[config.mk]
export PLATFORM = asap7
export DESIGN_NAME = m68k_bus_responder
export DESIGN_NICKNAME = d
export VERILOG_FILES = /design/src/rtl/m68k_bus_pkg.sv /design/src/rtl/bus_sync.sv /design/src/rtl/m68k_bus_responder.sv
export SDC_FILE = /design/constraint.sdc
export NUM_CORES = 1
export LEC_CHECK = 0
export ABC_AREA = 0
export BUFFER_PORTS_ARGS = -buffer_cell BUFx3_ASAP7_75t_R
export CAP_MARGIN = 0
export CORE_ASPECT_RATIO = 0.8
export CORE_MARGIN = 1
export CORE_UTILIZATION = 40
export CORNER = BC
export CTS_CLUSTER_DIAMETER = 15
export DETAILED_ROUTE_END_ITERATION = 7
export PLACE_DENSITY_LB_ADDON = 0.1
export SETUP_SLACK_MARGIN = 50.0
export SLEW_MARGIN = 40
export SYNTH_ARGS = -nofsm -noshare
export SYNTH_HDL_FRONTEND = slang
export SYNTH_SLANG_ARGS = --single-unit
export TNS_END_PERCENT = 1
[constraint.sdc]
# times in ps, capacitances in fF
create_clock -name CLK -period 360 [get_ports CLK]
set_clock_uncertainty 20 [all_clocks]
set_input_delay 54 -clock CLK [delete_from_list [all_inputs] [get_ports CLK]]
set_output_delay 54 -clock CLK [all_outputs]
set_load 10 [all_outputs]
[src/rtl/m68k_bus_pkg.sv]
// Shared types and constants for the 68000-style bus responder.
//   state_e    : responder state machine encoding
//   BE_*       : byte-lane enables {upper, lower}
//   ADDR_W/DATA_W : bus word-address and data widths
package m68k_bus_pkg;

  localparam int unsigned ADDR_W = 23;
  localparam int unsigned DATA_W = 16;

  localparam logic [1:0] BE_UPPER = 2'b10;
  localparam logic [1:0] BE_LOWER = 2'b01;
  localparam logic [1:0] BE_WORD  = 2'b11;

  typedef enum logic [2:0] {
    IDLE,
    WAIT_DS,
    REQUEST,
    DTACK,
    RELEASE,
    BERR_HOLD
  } state_e;

endpackage

[src/rtl/bus_sync.sv]
// Multi-stage synchroniser for one asynchronous bus strobe.
//   clk, rst : destination clock, async active-high reset
//   d        : asynchronous input
//   q        : synchronised output (resets to RST_VAL)
module bus_sync #(
  parameter int unsigned STAGES  = 2,
  parameter logic        RST_VAL = 1'b1
) (
  input  logic clk,
  input  logic rst,
  input  logic d,
  output logic q
);

  logic [STAGES-1:0] sync_q;
  logic [STAGES-1:0] sync_d;

  // Shift the input in at bit 0; bit STAGES-1 is the settled value.
  always_comb begin
    sync_d = {sync_q[STAGES-2:0], d};
  end

  always_ff @(posedge clk or posedge rst) begin
    if (rst) begin
      sync_q <= {STAGES{RST_VAL}};
    end else begin
      sync_q <= sync_d;
    end
  end

  assign q = sync_q[STAGES-1];

endmodule

[src/rtl/m68k_bus_responder.sv]
// Target-side responder for a 68000-style bus master. Synchronises the
// strobes, decodes the address window, runs a REQ/ACK handshake with an
// internal port and terminates the bus cycle with DTACK_n.
//
// Optional feature macro: M68K_RESP_TIMEOUT_EN
//   adds BERR_n and an ACK timeout counter (TIMEOUT cycles in REQUEST).
//
// Ports:
//   CLK, RESET            : clock, async active-high reset
//   AS_n/UDS_n/LDS_n/RnW  : asynchronous bus strobes
//   A, D_IN               : bus address (A[23:1]) and write data
//   D_OUT, D_OE, DTACK_n  : bus read data, output enable, acknowledge
//   REQ, REQ_WR, REQ_ADDR, REQ_BE, REQ_WDATA : internal request
//   ACK, RDATA            : internal completion pulse and read data
//   BERR_n                : bus error (only with M68K_RESP_TIMEOUT_EN)
module m68k_bus_responder
  import m68k_bus_pkg::*;
#(
  parameter int unsigned        SYNC_STAGES = 2,
  parameter logic [ADDR_W-1:0]  BASE_ADDR   = 23'h7C0000,
  parameter logic [ADDR_W-1:0]  ADDR_MASK   = 23'h7F0000,
  parameter int unsigned        DTACK_DELAY = 3
`ifdef M68K_RESP_TIMEOUT_EN
  ,
  parameter int unsigned        TIMEOUT     = 255
`endif
) (
  input  logic              CLK,
  input  logic              RESET,
  input  logic              AS_n,
  input  logic              UDS_n,
  input  logic              LDS_n,
  input  logic              RnW,
  input  logic [ADDR_W-1:0] A,
  input  logic [DATA_W-1:0] D_IN,
  output logic [DATA_W-1:0] D_OUT,
  output logic              D_OE,
  output logic              DTACK_n,
  output logic              REQ,
  output logic              REQ_WR,
  output logic [ADDR_W-1:0] REQ_ADDR,
  output logic [1:0]        REQ_BE,
  output logic [DATA_W-1:0] REQ_WDATA,
  input  logic              ACK,
  input  logic [DATA_W-1:0] RDATA
`ifdef M68K_RESP_TIMEOUT_EN
  ,
  output logic              BERR_n
`endif
);

  localparam logic [3:0] DLY_LAST = 4'(DTACK_DELAY - 1);
`ifdef M68K_RESP_TIMEOUT_EN
  localparam logic [7:0] TMO_LAST = 8'(TIMEOUT - 1);
`endif

  logic s_as_n, s_uds_n, s_lds_n, s_rnw;

  bus_sync #(.STAGES(SYNC_STAGES), .RST_VAL(1'b1)) u_sync_as  (.clk(CLK), .rst(RESET), .d(AS_n),  .q(s_as_n));
  bus_sync #(.STAGES(SYNC_STAGES), .RST_VAL(1'b1)) u_sync_uds (.clk(CLK), .rst(RESET), .d(UDS_n), .q(s_uds_n));
  bus_sync #(.STAGES(SYNC_STAGES), .RST_VAL(1'b1)) u_sync_lds (.clk(CLK), .rst(RESET), .d(LDS_n), .q(s_lds_n));
  bus_sync #(.STAGES(SYNC_STAGES), .RST_VAL(1'b1)) u_sync_rnw (.clk(CLK), .rst(RESET), .d(RnW),   .q(s_rnw));

  state_e              state_q, state_d;
  logic                as_prev_q, as_prev_d;
  logic                req_q, req_d;
  logic                req_wr_q, req_wr_d;
  logic [ADDR_W-1:0]   req_addr_q, req_addr_d;
  logic [1:0]          req_be_q, req_be_d;
  logic [DATA_W-1:0]   req_wdata_q, req_wdata_d;
  logic [DATA_W-1:0]   d_out_q, d_out_d;
  logic                d_oe_q, d_oe_d;
  logic                dtack_n_q, dtack_n_d;
  logic [3:0]          dly_q, dly_d;
  logic                ack_seen_q, ack_seen_d;
  logic                abort_q, abort_d;
`ifdef M68K_RESP_TIMEOUT_EN
  logic [7:0]          tmo_q, tmo_d;
  logic                berr_n_q, berr_n_d;
`endif

  logic as_fall;
  logic addr_hit;
  logic acked;

  assign as_fall  = as_prev_q & ~s_as_n;
  assign addr_hit = (A & ADDR_MASK) == (BASE_ADDR & ADDR_MASK);
  assign acked    = ack_seen_q | ACK;

  // Next-state and registered-output logic.
  always_comb begin
    state_d     = state_q;
    as_prev_d   = s_as_n;
    req_d       = req_q;
    req_wr_d    = req_wr_q;
    req_addr_d  = req_addr_q;
    req_be_d    = req_be_q;
    req_wdata_d = req_wdata_q;
    d_out_d     = d_out_q;
    d_oe_d      = d_oe_q;
    dtack_n_d   = dtack_n_q;
    dly_d       = dly_q;
    ack_seen_d  = ack_seen_q;
    abort_d     = abort_q;
`ifdef M68K_RESP_TIMEOUT_EN
    tmo_d       = tmo_q;
    berr_n_d    = berr_n_q;
`endif

    case (state_q)
      IDLE: begin
        if (as_fall && addr_hit) begin
          req_addr_d = A;
          state_d    = WAIT_DS;
        end
      end

      WAIT_DS: begin
        if (s_as_n) begin
          state_d = IDLE;
        end else if (!s_uds_n || !s_lds_n) begin
          req_be_d    = ~{s_uds_n, s_lds_n};
          req_wr_d    = ~s_rnw;
          req_wdata_d = D_IN;
          req_d       = 1'b1;
          dly_d       = 4'd0;
          ack_seen_d  = 1'b0;
          abort_d     = 1'b0;
`ifdef M68K_RESP_TIMEOUT_EN
          tmo_d       = 8'd0;
`endif
          state_d     = REQUEST;
        end
      end

      REQUEST: begin
        // Delay counter saturates once the minimum DTACK latency is met.
        if (dly_q < DLY_LAST) begin
          dly_d = dly_q + 4'd1;
        end
        abort_d = abort_q | s_as_n;
`ifdef M68K_RESP_TIMEOUT_EN
        tmo_d = tmo_q + 8'd1;
`endif
        if (!ack_seen_q && ACK) begin
          ack_seen_d = 1'b1;
          req_d      = 1'b0;
          if (!req_wr_q) begin
            d_out_d = RDATA;
          end
        end
        if (acked) begin
          // A master that already left gets no DTACK, only the release cycle.
          if (abort_q || s_as_n) begin
            state_d = RELEASE;
          end else if (dly_q >= DLY_LAST) begin
            dtack_n_d = 1'b0;
            d_oe_d    = ~req_wr_q;
            state_d   = DTACK;
          end
        end
`ifdef M68K_RESP_TIMEOUT_EN
        else if (tmo_q >= TMO_LAST) begin
          req_d    = 1'b0;
          berr_n_d = 1'b0;
          state_d  = BERR_HOLD;
        end
`endif
      end

      DTACK: begin
        if (s_as_n) begin
          dtack_n_d = 1'b1;
          d_oe_d    = 1'b0;
          state_d   = RELEASE;
        end
      end

      RELEASE: begin
        dtack_n_d = 1'b1;
        d_oe_d    = 1'b0;
`ifdef M68K_RESP_TIMEOUT_EN
        berr_n_d  = 1'b1;
`endif
        state_d   = IDLE;
      end

      BERR_HOLD: begin
        if (s_as_n) begin
`ifdef M68K_RESP_TIMEOUT_EN
          berr_n_d = 1'b1;
`endif
          state_d  = RELEASE;
        end
      end

      default: begin
        state_d = IDLE;
      end
    endcase
  end

  always_ff @(posedge CLK or posedge RESET) begin
    if (RESET) begin
      state_q     <= IDLE;
      as_prev_q   <= 1'b1;
      req_q       <= 1'b0;
      req_wr_q    <= 1'b0;
      req_addr_q  <= '0;
      req_be_q    <= 2'b00;
      req_wdata_q <= '0;
      d_out_q     <= '0;
      d_oe_q      <= 1'b0;
      dtack_n_q   <= 1'b1;
      dly_q       <= 4'd0;
      ack_seen_q  <= 1'b0;
      abort_q     <= 1'b0;
`ifdef M68K_RESP_TIMEOUT_EN
      tmo_q       <= 8'd0;
      berr_n_q    <= 1'b1;
`endif
    end else begin
      state_q     <= state_d;
      as_prev_q   <= as_prev_d;
      req_q       <= req_d;
      req_wr_q    <= req_wr_d;
      req_addr_q  <= req_addr_d;
      req_be_q    <= req_be_d;
      req_wdata_q <= req_wdata_d;
      d_out_q     <= d_out_d;
      d_oe_q      <= d_oe_d;
      dtack_n_q   <= dtack_n_d;
      dly_q       <= dly_d;
      ack_seen_q  <= ack_seen_d;
      abort_q     <= abort_d;
`ifdef M68K_RESP_TIMEOUT_EN
      tmo_q       <= tmo_d;
      berr_n_q    <= berr_n_d;
`endif
    end
  end

  assign D_OUT     = d_out_q;
  assign D_OE      = d_oe_q;
  assign DTACK_n   = dtack_n_q;
  assign REQ       = req_q;
  assign REQ_WR    = req_wr_q;
  assign REQ_ADDR  = req_addr_q;
  assign REQ_BE    = req_be_q;
  assign REQ_WDATA = req_wdata_q;
`ifdef M68K_RESP_TIMEOUT_EN
  assign BERR_n    = berr_n_q;
`endif

endmodule
==> run summary <==
port bufs = 122
Root Driver = BUFx4
total gr overflow = 0
cells taking the most area after synthesis = DFFASRHQNx1, OA21x2, INVx1, NAND2x1, AO21x1
DRC = 0
Period minus WS final = 279.5 ps
Synth Register Bits = 79
clk buf depth = 2
ant diodes = 0
Post-Syn Instances = 342
Die Y = 12.09 um
Rel. slew slack = 0.5199
final wirelength = 969 um
initial core utilization = 0.4053
CTS buffer count = 9
Syn-to-layout area delta = 39.18%
WL/cell = 1.468 um
filler-free cell count of the finished design = 660
sequential element share of the synthesized area = 0.5879
Worst Path Required = 374 ps
outcome = finished, final reports clean
setup tns final = 0 ps
Simple-Gate Fraction of Synth Area = 0.1440
largest net degree at the start of global routing = 40
commonest cells after routing, fill and taps aside = BUFx3, DFFASRHQNx1, TIEHIx1
global-route wire length before repair = 1620 um
final RePlAce weighted congestion = 0.5300
Worst-Skew Late Latency = 47 ps
crit path kind = register to register
Synth warnings = 1
fin. max-slew vios = 0
Worst-Margin Slew = 153.6 ps
Synth area leader = DFFASRHQNx1
DRT antenna net count = 0
placed cells = 604
Die Area = 176.8 um2
Max FO, Critical Path = 18
Hold Path Class = input port to register
crit path DAT = 293 ps
Initial DRC Count = 62
CP startpoint kind = register
XOR/XNOR share of the synthesized area = 0
endpoints failing hold = 0
Adder-Cell Fraction of Synth Area = 0
htree depth = 3
Via-to-Cell Ratio = 5.579
hold_ws = 6.583 ps
GRT Total Usage = 0.07090
worst vdd ir = 8.013 mV
die extent in x = 14.62 um
Top Ports = 123
HPWL after detailed placement = 726.8 um
Sink Count = 79
CTS tree = built
leak pwr = 0.03784 uW
total core area = 125.7 um2
Yosys cell types = 27
Final Cell Area = 70.90 um2
via count = 3,682
number of global-route vias before repair = 3,620
period utilisation layout = 0.7765
crit path capture type = register
compound-gate portion of the synthesized area = 0.1709
fillers = 735
clock slew at reported path FFs = 17 ps
Max Clk Rate = 3577 MHz
Max-cap violations = 0
mapped cell area = 50.94 um2
DR pass1 iterations = 3
post-placement cell area = 66.24 um2
layout cell share with drive strength beyond 1 = 0.4505
largest family of logic cells by synthesized area = compound AO/OA/AOI/OAI gates
Pwr Density = 21,640 nW/um2
final setup vio count = 0
fin util = 0.5641
Mean Syn Cell Area = 0.1490 um2
RSZ-0062 raised after global routing = false
Nets = 643
most common cell after layout, fill and taps aside = BUFx3
Cell Rows = 37
# resized after CTS = 0
area share of the largest cell type after synthesis = 0.5879
worst max-delay path, stage by stage (launching register included):
cell         delay, ps
DFFASRHQNx1         76
INVx1               23
AND3x4              29
AND3x1              14
BUFx3               23
NAND2x1             46
OA21x2              28
report_power, final:
group | internal [uW] | switching [uW] | leakage, uW | total (uW)
sequential | 448 | 67.8 | 0.00937 | 516
clock | 110 | 107 | 0.00137 | 218
combinational | 313 | 487 | 0.0271 | 801
total | 871 | 663 | 0.0378 | 1530
metrics by stage:
stage / total power (uW) / setup slack, ps
finish: 1534 / 80.47
detailed placement: 1318 / 87.75
global placement: 1316 / 90.01
global route: 1582 / 70.89
CTS: 1544 / 83.90
floorplan: 1140 / 68.12
cell usage after synthesis:
cell type    number
BUFx4f            1
TIEHIx1           1
BUFx2             8
BUFx3             7
BUFx6f            1
OAI21x1           3
NAND2x1          29
INVx1            76
AO21x1           26
AND2x2            8
INVx3             1
OR2x2            16
OR4x1             3
NOR2x1            9
AO32x1            1
OR3x1             1
AOI211x1          1
OA211x2           2
OR5x1             2
AND3x1            7
AOI21x1           3
AND4x1            3
AND3x4            1
DFFASRHQNx1      79
NAND3x1           1
INVx2             1
OA21x2           51
timing repair:
item | 4_1_cts | 5_1_grt
setup buffers | 0 | 0
endpoints found under the hold margin | 36 | 0
hold buffers | 40 | 0
registers in the layout, indices dropped and copies added (netlist names):
signal / count
REQ_WDATA: 16
as_prev_q: 1
REQ_WR: 1
REQ: 1
ack_seen_q: 1
u_sync_as.sync_q: 2
REQ_BE: 2
D_OE: 1
dly_q: 4
D_OUT: 16
state_q: 3
abort_q: 1
REQ_ADDR: 23
u_sync_rnw.sync_q: 2
u_sync_uds.sync_q: 2
DTACK_n: 1
u_sync_lds.sync_q: 2
cells by family after synthesis:
| logic type | count (synthesis) |
|---|---|
| flops | 79 |
| simple gates | 80 |
| buf+inv | 95 |
| other cells | 1 |
| compound gates | 87 |
worst paths after layout:
path | cells past startpoint | slack (ps) | end | from
worst max-delay path | 6 | 80 | D_OUT[7] | state_q[1]
worst max register to register | 6 | 80 | D_OUT[7] | state_q[1]
worst min-delay path | 3 | 7 | u_sync_rnw.sync_q[0] | RnW
max in group asynchronous | 3 | 236 | REQ_ADDR[2] | RESET
worst min register to register | 1 | 9 | u_sync_as.sync_q[1] | u_sync_as.sync_q[0]
min in group asynchronous | 2 | 7 | REQ_WDATA[12] | RESET
area by class of cell:
| class | count | area (um2) | share of cell area |
|---|---|---|---|
| repair buffers | 167 | 14.08 | 0.1986 |
| inverters | 78 | 3.470 | 0.04894 |
| flip-flops and latches | 79 | 29.95 | 0.4224 |
| tie cells | 79 | 3.455 | 0.04874 |
| multi-input cells | 167 | 16.04 | 0.2262 |
| clock buffers | 14 | 1.604 | 0.02262 |
| clock inverters | 2 | 0.1458 | 0.002056 |
| well taps | 74 | 2.158 | 0.03043 |
metal layers:
| metal | wire, um | share of wire | vias to the layer above | track usage |
|---|---|---|---|---|
| M7 | 0 | 0 | - | 0 |
| M6 | 0 | 0 | 0 | 0 |
| M5 | 68 | 0.070 | 0 | 0.03762 |
| M3 | 438 | 0.45 | 204 | 0.1278 |
| M1 | - | - | 1452 | - |
| M2 | 374 | 0.39 | 1945 | 0.1550 |
| M4 | 88 | 0.091 | 81 | 0.03386 |
(Power assumes the default switching activity.)
